File: src/rtl/fmc_pkg.sv
// fmc_pkg: shared types and defaults for the frame SRAM arbiter.
// Grant encoding, default geometry and frame size helper.
package fmc_pkg;

  typedef enum logic {
    GRANT_WRITE = 1'b0,
    GRANT_READ  = 1'b1
  } grant_t;

  localparam int DEF_DATA_WIDTH = 24;
  localparam int DEF_H_ACT      = 1080;
  localparam int DEF_V_ACT      = 2400;

  function automatic int frame_size(input int h, input int v);
    return h * v;
  endfunction

endpackage

File: src/rtl/fmc_frame_addr_cnt.sv
// fmc_frame_addr_cnt: raster-order frame address counter.
// SOF forces address 0; wrap pulses after the last pixel.
module fmc_frame_addr_cnt
  import fmc_pkg::*;
#(
  parameter int H_ACT      = DEF_H_ACT,
  parameter int V_ACT      = DEF_V_ACT,
  parameter int ADDR_WIDTH = $clog2(frame_size(H_ACT, V_ACT))
) (
  input  logic                  CLK,
  input  logic                  RST,
  input  logic                  advance,
  input  logic                  sof,
  output logic [ADDR_WIDTH-1:0] addr,
  output logic                  wrap
);

  localparam int FRAME_SIZE = frame_size(H_ACT, V_ACT);
  localparam logic [ADDR_WIDTH-1:0] LAST =
    ADDR_WIDTH'(FRAME_SIZE - 1);

  logic [ADDR_WIDTH-1:0] cnt;
  logic                  at_last;

  assign addr    = sof ? '0 : cnt;
  assign at_last = (addr == LAST);

  // Advance on handshake; wrap to 0 and flag frame end.
  always_ff @(posedge CLK or posedge RST) begin
    if (RST) begin
      cnt  <= '0;
      wrap <= 1'b0;
    end else begin
      wrap <= advance & at_last;
      if (advance) begin
        cnt <= at_last ? '0 : addr + 1'b1;
      end
    end
  end

endmodule

File: src/rtl/fmc_sram_arbiter.sv
// fmc_sram_arbiter: round-robin sharing of one frame SRAM
// between a pixel write stream and a display read stream.
module fmc_sram_arbiter
  import fmc_pkg::*;
#(
  parameter int DATA_WIDTH = DEF_DATA_WIDTH,
  parameter int H_ACT      = DEF_H_ACT,
  parameter int V_ACT      = DEF_V_ACT,
  parameter int ADDR_WIDTH = $clog2(frame_size(H_ACT, V_ACT))
) (
  input  logic                  CLK,
  input  logic                  RST,
  input  logic                  WR_SOF,
  input  logic                  WR_VALID,
  output logic                  WR_READY,
  input  logic [DATA_WIDTH-1:0] WR_DATA,
  output logic                  WR_FRAME_DONE,
  input  logic                  RD_SOF,
  input  logic                  RD_REQ,
  output logic                  RD_READY,
  output logic                  RD_DVALID,
  output logic [DATA_WIDTH-1:0] RD_DATA,
  output logic                  RD_FRAME_DONE,
  output logic                  SRAM_CSN,
  output logic                  SRAM_WEN,
  output logic [ADDR_WIDTH-1:0] SRAM_ADDR,
  output logic [DATA_WIDTH-1:0] SRAM_DIN,
  input  logic [DATA_WIDTH-1:0] SRAM_DOUT
);

  grant_t                last_grant;
  logic                  gnt_w;
  logic                  gnt_r;
  logic                  rd_pend;
  logic [ADDR_WIDTH-1:0] wr_addr;
  logic [ADDR_WIDTH-1:0] rd_addr;

  // Round-robin: on conflict the side not granted last wins.
  always_comb begin
    gnt_w = 1'b0;
    gnt_r = 1'b0;
    if (WR_VALID && RD_REQ) begin
      gnt_w = (last_grant == GRANT_READ);
      gnt_r = (last_grant == GRANT_WRITE);
    end else begin
      gnt_w = WR_VALID;
      gnt_r = RD_REQ;
    end
  end

  assign WR_READY = gnt_w;
  assign RD_READY = gnt_r;
  assign RD_DATA  = SRAM_DOUT;

  fmc_frame_addr_cnt #(
    .H_ACT     (H_ACT),
    .V_ACT     (V_ACT),
    .ADDR_WIDTH(ADDR_WIDTH)
  ) u_wr_cnt (
    .CLK    (CLK),
    .RST    (RST),
    .advance(gnt_w),
    .sof    (WR_SOF),
    .addr   (wr_addr),
    .wrap   (WR_FRAME_DONE)
  );

  fmc_frame_addr_cnt #(
    .H_ACT     (H_ACT),
    .V_ACT     (V_ACT),
    .ADDR_WIDTH(ADDR_WIDTH)
  ) u_rd_cnt (
    .CLK    (CLK),
    .RST    (RST),
    .advance(gnt_r),
    .sof    (RD_SOF),
    .addr   (rd_addr),
    .wrap   (RD_FRAME_DONE)
  );

  // Remember the last granted side; idle cycles keep it.
  always_ff @(posedge CLK or posedge RST) begin
    if (RST) begin
      last_grant <= GRANT_READ;
    end else if (gnt_w) begin
      last_grant <= GRANT_WRITE;
    end else if (gnt_r) begin
      last_grant <= GRANT_READ;
    end
  end

  // SRAM command register; address/data hold when idle.
  always_ff @(posedge CLK or posedge RST) begin
    if (RST) begin
      SRAM_CSN  <= 1'b1;
      SRAM_WEN  <= 1'b1;
      SRAM_ADDR <= '0;
      SRAM_DIN  <= '0;
    end else begin
      SRAM_CSN <= ~(gnt_w | gnt_r);
      SRAM_WEN <= ~gnt_w;
      if (gnt_w) begin
        SRAM_ADDR <= wr_addr;
        SRAM_DIN  <= WR_DATA;
      end else if (gnt_r) begin
        SRAM_ADDR <= rd_addr;
      end
    end
  end

  // Read return pipeline matching the SRAM output register.
  always_ff @(posedge CLK or posedge RST) begin
    if (RST) begin
      rd_pend   <= 1'b0;
      RD_DVALID <= 1'b0;
    end else begin
      rd_pend   <= gnt_r;
      RD_DVALID <= rd_pend;
    end
  end

endmodule
File: config.mk
export PLATFORM = asap7
export DESIGN_NAME = fmc_sram_arbiter
export DESIGN_NICKNAME = d
export VERILOG_FILES = /design/src/rtl/fmc_pkg.sv /design/src/rtl/fmc_frame_addr_cnt.sv /design/src/rtl/fmc_sram_arbiter.sv
export SDC_FILE = /design/constraint.sdc
export NUM_CORES = 1
export LEC_CHECK = 0
export BUFFER_PORTS_ARGS = -buffer_cell BUFx2_ASAP7_75t_R
export CORE_MARGIN = 1.2
export CORE_UTILIZATION = 35
export CORNER = BC
export DETAILED_ROUTE_END_ITERATION = 10
export PLACE_DENSITY = 0.64
export SYNTH_ARGS = -nofsm -noshare
export SYNTH_HDL_FRONTEND = slang
export SYNTH_SLANG_ARGS = --single-unit
File: constraint.sdc
# times in ps, capacitances in fF
create_clock -name CLK -period 330 [get_ports CLK]
set_input_delay 49.5 -clock CLK [delete_from_list [all_inputs] [get_ports CLK]]
set_output_delay 49.5 -clock CLK [all_outputs]
set_load 10 [all_outputs]
==> results of run 1 <==
logic make-up (layout without fill, tap and decap cells):
group	count (synthesis)	after routing	share of synthesized area, %
AO/OA/AOI/OAI	159	159	22.4
AND/OR/NAND/NOR	125	125	15.7
XOR/XNOR	12	12	2.49
buffers and inverters	160	207	11.8
flip-flops	97	97	47.6
other	1	97	0.0567
metal layers:
metal,track usage (%),wire length [microns],vias to the layer above
M3,12.5,789,338
M6,0.146,2,0
M2,17.1,696,3135
M7,0,0,-
M5,1.15,32,10
M4,2.25,157,63
M1,-,-,2039
cell type report:
type                       instances  area (sq um)
clock buffer                      12          1.44
clock inverter                     4         0.306
fill                            1128           127
inverter                          99          4.34
multi-input combinational        296          31.3
sequential                        97          36.8
tap                              108          3.15
tie                               97          4.24
timing repair buffer              92          6.97
power breakdown:
part	switching, uW	leakage [uW]	total [uW]	internal [uW]
clock network	151	0.00135	264	113
registers	52.0	0.0105	422	370
logic	202	0.0268	314	111
total	405	0.0386	1000	594
flip-flops by register name, indices dropped and copies added, names as in the netlist:
signal,cells
RD_DVALID,1
SRAM_CSN,1
SRAM_WEN,1
rd_pend,1
u_rd_cnt.cnt,22
u_rd_cnt.wrap,1
SRAM_ADDR,22
SRAM_DIN,24
last_grant,1
u_wr_cnt.cnt,22
u_wr_cnt.wrap,1
cells in the mapped netlist (all sizes together):
| library cell | n | area [sq um] |
|---|---|---|
| AND2 | 3 | 0.321 |
| AND3 | 8 | 0.700 |
| AND4 | 1 | 0.102 |
| AO21 | 59 | 5.19 |
| AO22 | 2 | 0.262 |
| AO221 | 3 | 0.437 |
| AO32 | 2 | 0.233 |
| AOI21 | 6 | 0.700 |
| AOI211 | 1 | 0.175 |
| BUF | 61 | 4.75 |
| DFFASRHQN | 97 | 36.8 |
| INV | 99 | 4.33 |
| NAND2 | 16 | 1.40 |
| NOR2 | 17 | 1.49 |
| NOR3 | 3 | 0.481 |
| OA21 | 43 | 4.39 |
| OA211 | 5 | 0.583 |
| OA222 | 12 | 2.10 |
| OAI21 | 20 | 2.33 |
| OAI22 | 6 | 0.875 |
| OR2 | 10 | 0.875 |
| OR3 | 26 | 2.29 |
| OR4 | 25 | 2.55 |
| OR5 | 16 | 1.88 |
| TIEHI | 1 | 0.0437 |
| XNOR2 | 4 | 0.642 |
| XOR2 | 8 | 1.28 |
final timing paths:
| path | startpoint | to | slack, ps | cells past startpoint |
|---|---|---|---|---|
| max in group asynchronous | RST | last_grant | 246 | 3 |
| worst max register to register | u_rd_cnt.cnt[0] | u_rd_cnt.cnt[21] | 61 | 6 |
| worst min-delay path | RST | SRAM_DIN[15] | 9 | 2 |
| min in group CLK | WR_DATA[3] | SRAM_DIN[3] | 11 | 2 |
| worst max-delay path | last_grant | RD_READY | 57 | 4 |
| worst min register to register | rd_pend | RD_DVALID | 32 | 1 |
per-stage QoR:
stage | total power, uW | setup slack (ps) | std cells | cell area [sq um] | hold slack, ps
floorplan | 723 | 24.5 | 650 | 81.4 | 30.8
global placement | 743 | 66.6 | 789 | 86.8 | 32.5
detailed placement | 745 | 65.5 | 789 | 86.8 | 32.8
CTS | 1010 | 54.9 | 805 | 88.5 | 9.39
global route | 1030 | 47.6 | 805 | 88.5 | 6.67
finish | 1000 | 57.3 | 805 | 88.5 | 8.95
==> flow_summary.json, run 1 <==
{
  "cp.arrival_ps": 223,
  "crit_buf_inv": 2,
  "critPathMaxStageDelay_ps": 50,
  "finalSetupViolCount": 0,
  "gp_congestion": 0.545,
  "rsz0062_at_grt": "no",
  "layout-drive-gt1-share_pct": 28.4,
  "maxCapViolCount": 0,
  "cts_buffer_depth": 2,
  "cellLeakagePower_uw": 0.0386,
  "hp-class": "input pin to asynchronous set/reset pin",
  "dp_hpwl_mm": 1.18,
  "finClkSkew_ps": 3.89,
  "grt_max_degree": 47,
  "cts_tree": "built",
  "n_antenna_cell": 0,
  "cts_root_buf": "BUFx4",
  "die_y_microns": 17.3,
  "cp-end-kind": "output pin",
  "grt.total_usage_pct": 6.73,
  "hold_violations": 0,
  "io_pins": 131,
  "syn_area_sq_um": 77.2,
  "worstPathCellList": "NAND2x1 > AO21x1 > INVx1 > BUFx2",
  "syn_area_per_cell_sq_um": 0.139,
  "start_kind": "register",
  "cp_top_family": "buffers and inverters",
  "fin_util_pct": 41.0,
  "numClockSinks": 97,
  "finalMaxSlewViolations": 0,
  "drtIter0Drc": 163,
  "post-cts-setup-buffer-count": 0,
  "peakVddDrop_mv": 3.42,
  "crit_type": "register to output pin",
  "status": "complete, no violations",
  "path_clk_slew_ps": 20,
  "syn_to_final_growth_pct": 14.7,
  "powerDensity_mw_per_mm2": 11300,
  "max_freq_mhz": 3670,
  "setup_tns_ps": 0,
  "final_cell_mix": "98 x INVx1, 97 x DFFASRHQNx1, 97 x TIEHIx1",
  "drc": 0,
  "die_w_microns": 17.3,
  "relSlewSlack_pct": 65.6,
  "postRouteAntennaNets": 0,
  "firstDrtPassIters": 4,
  "cp_slowest_cell": "DFFASRHQNx1",
  "via_per_inst": 6.94,
  "seq_area_frac_synth_pct": 47.6,
  "worstMarginPinSlew_ps": 110,
  "fin_nets": 746,
  "synth_seq_cells": 97,
  "ys.warnings.count": 1,
  "insertion_delay_ps": 50,
  "ctsHtreeMaxLevel": 3,
  "wl_per_cell_microns": 2.08,
  "cts_resized": 0,
  "cp.required_ps": 281,
  "worstPathMaxFanout": 12,
  "grt_pass1_vias": 4962,
  "postCtsHoldBufs": 0,
  "netlist_instances": 554,
  "start_util_pct": 35.8,
  "core_sq_um": 216,
  "synth.distinct_cells": 33,
  "row_count": 54,
  "finalCritPeriodShare_pct": 82.6,
  "min_period_ps": 273,
  "wl_mm": 1.68,
  "grt_pass1_wl_mm": 2.62,
  "die-area_sq_um": 298,
  "numCtsBuffers": 9,
  "vias": 5585,
  "globalRouteOverflowTotal": 0,
  "layout_commonest_cell": "INVx1",
  "io_buffers": 82
}
Note: power is estimated with default switching activity, not from simulation.
==> run 2: changes to the inputs <==
--- a/config.mk
+++ b/config.mk
@@ -5,12 +5,13 @@
 export SDC_FILE = /design/constraint.sdc
 export NUM_CORES = 1
 export LEC_CHECK = 0
+export ABC_AREA = 1
 export BUFFER_PORTS_ARGS = -buffer_cell BUFx2_ASAP7_75t_R
 export CORE_MARGIN = 1.2
 export CORE_UTILIZATION = 35
 export CORNER = BC
 export DETAILED_ROUTE_END_ITERATION = 10
-export PLACE_DENSITY = 0.64
+export PLACE_DENSITY = 0.65
 export SYNTH_ARGS = -nofsm -noshare
 export SYNTH_HDL_FRONTEND = slang
 export SYNTH_SLANG_ARGS = --single-unit
==> constraint.sdc (replaced) <==
# times in ps, capacitances in fF
create_clock -name CLK -period 245 [get_ports CLK]
set_input_delay 36.75 -clock CLK [delete_from_list [all_inputs] [get_ports CLK]]
set_output_delay 36.75 -clock CLK [all_outputs]
set_load 10 [all_outputs]
==> flow_summary.json, run 2 <==
{
  "status": "complete, no violations",
  "netlist_instances": 658,
  "stdcell_area_sq_um": 103,
  "yosysTopAreaCell": "DFFASRHQNx1",
  "cp_top_family": "buffers and inverters",
  "grt_max_degree": 55,
  "gp_congestion": 0.569,
  "hp-class": "input pin to register",
  "p_int_uw": 722,
  "final_cell_mix": "108 x BUFx2, 104 x INVx1, 97 x DFFASRHQNx1, 97 x TIEHIx1, 78 x NOR2x1",
  "postRouteAntennaNets": 0,
  "cts_tree": "built",
  "syn_to_final_growth_pct": 17.0,
  "finalMaxSlewViolations": 0,
  "seqPwrFrac_pct": 37.8,
  "worstPathCellList": "AO21x1 > INVx3 > BUFx6f > BUFx2",
  "synth-async-reset-ratio_pct": 100,
  "cts_root_buf": "BUFx4",
  "hp-start": "WR_DATA[21]",
  "io_pins": 131,
  "maxCapViolCount": 0,
  "drtIter0Drc": 146,
  "grt_pass1_vias": 5441,
  "reg2reg_slack_ps": 35,
  "finClkSkew_ps": 3.73,
  "cp.required_ps": 208,
  "power_frac_clock_pct": 33.0,
  "cts_buffer_depth": 2,
  "numClockSinks": 97,
  "p_total_uw": 1190,
  "io_buffers": 82,
  "largest_register_ffs": 24,
  "worstMarginPinSlew_ps": 103,
  "switching_share_pct": 39.2,
  "min_path_cells": 3,
  "seq_area_frac_synth_pct": 41.8,
  "combPwrFrac_pct": 29.2,
  "cp-end-kind": "output pin",
  "r2r_end": "u_rd_cnt.cnt[19]",
  "numCtsBuffers": 9,
  "whs_endpoint": "SRAM_DIN[21]",
  "cellLeakagePower_uw": 0.0481,
  "die-area_sq_um": 333,
  "row_count": 58,
  "die_y_microns": 18.3,
  "yosys-top-cells-area": "DFFASRHQNx1 42%, NOR2x1 7.7%, AO21x1 7.2%",
  "ys.warnings.count": 1,
  "r2r_start": "u_rd_cnt.cnt[0]",
  "wl_per_cell_microns": 1.93,
  "grt.total_usage_pct": 6.76,
  "rsz0062_at_grt": "no",
  "layout-drive-gt1-share_pct": 27.7,
  "worstPathMaxFanout": 19,
  "via_per_inst": 6.32,
  "synth_commonest_cells": "105 x INVx1, 97 x DFFASRHQNx1, 78 x NOR2x1, 72 x AO21x1, 66 x NAND2x1",
  "crit_type": "register to output pin",
  "finalCritPeriodShare_pct": 95.6,
  "top_register": "SRAM_DIN",
  "drc": 0,
  "firstDrtPassIters": 4,
  "syn_area_sq_um": 88.0,
  "reg2regPathDepth": 8,
  "n_antenna_cell": 0,
  "cp_slowest_cell": "DFFASRHQNx1",
  "setup_tns_ps": 0,
  "yosysMostFrequentCell": "INVx1",
  "place_area_sq_um": 99.2,
  "synth.distinct_cells": 37,
  "globalRouteOverflowTotal": 0,
  "startpoint": "last_grant",
  "dp_hpwl_mm": 1.39,
  "p_switching_uw": 466,
  "hold_violations": 0,
  "powerDensity_mw_per_mm2": 11500,
  "grt_pass1_wl_mm": 2.92,
  "crit_cells": 4,
  "synth_seq_cells": 97,
  "critPathMaxStageDelay_ps": 46,
  "ys.flop_type": "DFFASRHQNx1",
  "max_freq_mhz": 4270,
  "min_period_ps": 234,
  "start_kind": "register",
  "start_util_pct": 35.7,
  "crit_buf_inv": 3,
  "peakVddDrop_mv": 4.19,
  "yosysTopAreaCellShare_pct": 41.8,
  "fin_nets": 896,
  "die_w_microns": 18.3,
  "relSlewSlack_pct": 67.7,
  "whs_ps": 7.80,
  "insertion_delay_ps": 51,
  "finalSetupViolCount": 0,
  "syn_area_per_cell_sq_um": 0.134,
  "layout_commonest_cell": "BUFx2",
  "wl_mm": 1.86,
  "ctsHtreeMaxLevel": 3,
  "path_clk_slew_ps": 23,
  "vias": 6085,
  "core_sq_um": 247,
  "cp.arrival_ps": 198
}
## run 2: changes by cell type after synthesis, sizes merged, moves of 14 or more
cell,delta
NOR2,+72
NAND2,+55
OA21,-42
AND2,+33
OR3,-24
OR4,-22
OR5,-16
INV,+14
## run 2: power groups by stage
stage               combinational, uW  sequential [uW]  clock [uW]
floorplan                         315              460           0
global placement                  337              461           0
detailed placement                339              461           0
CTS                               348              449         398
global route                      361              451         415
finish                            347              449         393
## run 2: metal layers
metal	vias to the layer above	track usage, %	wire (microns)
M7	-	0	0
M2	3406	16.9	795
M5	16	2.08	54
M1	2306	-	-
M4	73	1.49	151
M6	0	0.146	1
M3	284	12.6	852
## run 2: logic make-up after synthesis
kind of cell / after synthesis / share of synthesized area (%)
and+or+nand+nor: 251 / 28.3
buffers and inverters: 161 / 10.7
AOI/OAI and AO/OA: 118 / 13.7
DFF: 97 / 41.8
xor gates and xnor gates: 30 / 5.51
other: 1 / 0.0497
## run 2: through the flow
step           cells  utilization [%]  worst slack [ps]
4_1_cts          963             41.7              7.38
3_5_place_dp     922             40.2              21.9
5_1_grt          963             41.7              3.26
3_3_place_gp     922             40.2              23.4
6_report         963             41.7              10.7
2_1_floorplan    754                -              52.8
## run 2: worst reg2reg max path: stages (launching register included)
cell and delay, ps:
DFFASRHQNx1 54, NOR2x2 23, NAND2x2 17, NOR2x1 14
NAND2x1 24, NOR2x2 16, NAND2x1 16, NOR2x1 11
XOR2x2 24
## run 2: cell type report
cell class | instances | area, sq um
clock inverter | 2 | 0.204
multi-input combinational | 399 | 41.8
tap | 116 | 3.38
fill | 1264 | 144
sequential | 97 | 36.8
inverter | 113 | 5.13
clock buffer | 14 | 1.75
tie | 97 | 4.24
timing repair buffer | 125 | 9.78
## run 2: worst max-delay path by stage
stage / endpoint / slack, ps
2_1_floorplan: u_rd_cnt.cnt[19] / 53
3_3_place_gp: u_rd_cnt.cnt[20] / 23
3_5_place_dp: u_rd_cnt.cnt[14] / 22
4_1_cts: WR_READY / 7
5_1_grt: WR_READY / 3
6_report: WR_READY / 11
## run 2: repair_timing
item | in CTS | in global routing
hold buffers | 25 | 0
setup endpoints to repair | 0 | 1
setup buffers | 0 | 0
hold endpoints to repair | 39 | 0
resized for setup | 0 | 1
==> run 3: changes to the inputs <==
--- a/config.mk
+++ b/config.mk
@@ -7,11 +7,13 @@
 export LEC_CHECK = 0
 export ABC_AREA = 1
 export BUFFER_PORTS_ARGS = -buffer_cell BUFx2_ASAP7_75t_R
+export CELL_PAD_IN_SITES_DETAIL_PLACEMENT = 1
+export CELL_PAD_IN_SITES_GLOBAL_PLACEMENT = 1
 export CORE_MARGIN = 1.2
-export CORE_UTILIZATION = 35
+export CORE_UTILIZATION = 40
 export CORNER = BC
 export DETAILED_ROUTE_END_ITERATION = 10
-export PLACE_DENSITY = 0.65
+export PLACE_DENSITY = 0.85
 export SYNTH_ARGS = -nofsm -noshare
 export SYNTH_HDL_FRONTEND = slang
 export SYNTH_SLANG_ARGS = --single-unit
==> constraint.sdc (replaced) <==
# times in ps, capacitances in fF
create_clock -name CLK -period 245 [get_ports CLK]
set_input_delay 36.75 -clock CLK [delete_from_list [all_inputs] [get_ports CLK]]
set_output_delay 36.75 -clock CLK [all_outputs]
set_load 2 [all_outputs]
==> flow_summary.json, run 3 (same netlist as run 2, synthesis figures left out) <==
{
  "status": "complete, no violations",
  "drc": 0,
  "powerDensity_mw_per_mm2": 10600,
  "die_w_microns": 17.2,
  "row_count": 54,
  "dr_wl_m3_microns": 998,
  "cts_resized": 0,
  "io_pins": 131,
  "die_y_microns": 17.2,
  "cp.required_ps": 208,
  "crit_buf_inv": 3,
  "path_clk_slew_ps": 22,
  "postCtsHoldBufs": 25,
  "grt_pass1_vias": 5799,
  "rsz0062_at_grt": "no",
  "cp_top_family": "buffers and inverters",
  "grt.total_usage_pct": 8.17,
  "fin_nets": 897,
  "worstMarginPinSlew_ps": 88.8,
  "globalRouteOverflowTotal": 0,
  "layout-drive-gt1-share_pct": 27.8,
  "start_kind": "register",
  "cp-end-kind": "output pin",
  "setup_tns_ps": 0,
  "fillers": 1486,
  "cp.arrival_ps": 192,
  "crit_type": "register to output pin",
  "grt_max_degree": 55,
  "vias": 6269,
  "cellLeakagePower_uw": 0.0480,
  "post-cts-setup-buffer-count": 0,
  "wl_m4_microns": 181,
  "finClkSkew_ps": 3.82,
  "cts_tree": "built",
  "numClockSinks": 97,
  "start_util_pct": 41.0,
  "gp_congestion": 0.583,
  "maxCapViolCount": 0,
  "ctsHtreeMaxLevel": 3,
  "wl_mm": 2.02,
  "core_sq_um": 215,
  "place_area_sq_um": 99.1,
  "cp_slowest_cell": "DFFASRHQNx1",
  "final-seq-area_sq_um": 36.8,
  "final_cell_mix": "109 x BUFx2, 104 x INVx1, 97 x DFFASRHQNx1, 97 x TIEHIx1, 78 x NOR2x1",
  "drtIter0Drc": 134,
  "finalMaxSlewViolations": 0,
  "hp-class": "input pin to asynchronous set/reset pin",
  "syn_to_final_growth_pct": 16.6,
  "grt_pass1_wl_mm": 3.13,
  "critPathMaxStageDelay_ps": 45,
  "via_per_inst": 6.56,
  "hold_violations": 0,
  "finalSetupViolCount": 0,
  "largest_register_ffs": 24,
  "layout_commonest_cell": "BUFx2",
  "top_register": "SRAM_DIN",
  "stdcell_area_sq_um": 103,
  "worstPathMaxFanout": 17,
  "io_buffers": 82,
  "postRouteAntennaNets": 0,
  "multi_input_area_sq_um": 41.8,
  "die-area_sq_um": 297,
  "finalCritPeriodShare_pct": 93.5,
  "wl_m2_microns": 792,
  "cts_buffer_depth": 2,
  "cts_root_buf": "BUFx4",
  "peakVddDrop_mv": 3.70,
  "crit_cells": 4,
  "dp_hpwl_mm": 1.50,
  "max_freq_mhz": 4370,
  "n_antenna_cell": 0,
  "wl_per_cell_microns": 2.11,
  "relSlewSlack_pct": 72.3,
  "reg2regPathDepth": 8,
  "worstPathCellList": "AO21x1 > INVx2 > BUFx3 > BUFx2",
  "firstDrtPassIters": 4,
  "numCtsBuffers": 9,
  "min_period_ps": 229,
  "insertion_delay_ps": 50
}
## run 3: cell types whose count changed in the layout (fill, tap and decap cells not counted)
cell,previous run,this run
BUFx8,3,0
BUFx12,1,2
BUFx2,108,109
BUFx3,11,12
INVx2,6,7
INVx3,2,3
INVx5,2,1
## run 3: stage by stage
step	total power [uW]	util (%)	hold WS (ps)	worst slack (ps)	instances
2_1_floorplan	670	-	30.8	52.8	754
3_3_place_gp	717	46.1	31.0	21.4	915
3_5_place_dp	721	46.1	31.6	17.8	915
4_1_cts	1090	47.8	7.32	15.9	956
5_1_grt	1120	47.8	5.52	9.09	956
6_report	1090	47.8	8.10	15.9	956
## run 3: path summary, 6_finish.rpt
check                                start                to  slack (ps)
max                             last_grant          WR_READY          16
min                                    RST       SRAM_DIN[1]           8
max reg2reg                u_rd_cnt.cnt[0]  u_rd_cnt.cnt[14]          33
min reg2reg                        rd_pend         RD_DVALID          28
max in group asynchronous              RST          SRAM_CSN         164
min in group CLK               WR_DATA[14]      SRAM_DIN[14]          10
## run 3: cell type report
class / instances / area share, %
clock inverter: 3 / 0.241
inverter: 113 / 4.98
timing repair buffer: 126 / 9.61
clock buffer: 13 / 1.49
multi-input combinational: 399 / 40.7
sequential: 97 / 35.8
tie: 97 / 4.13
tap: 108 / 3.07
## run 3: worst register-to-register path, stage by stage, from the launching register on
cell and delay, ps:
DFFASRHQNx1 54, NOR2x2 23, NAND2x2 17, NOR2x2 17
NAND2x2 18, NOR2x1 18, NAND2x1 16, NOR2x1 10
XOR2x2 25
## run 3: power breakdown
part	total [uW]	leakage [uW]	internal, uW	switching, uW
clock network	365	0.00141	161	204
logic	270	0.0363	109	161
registers	450	0.0102	430	19.5
## run 3: metal layers
layer	GRT usage [%]	share of wire [%]
M2	19.4	39
M3	16.6	50
M4	2.11	9.0
M5	1.62	2.1
M6	0.0837	0
M7	0	0
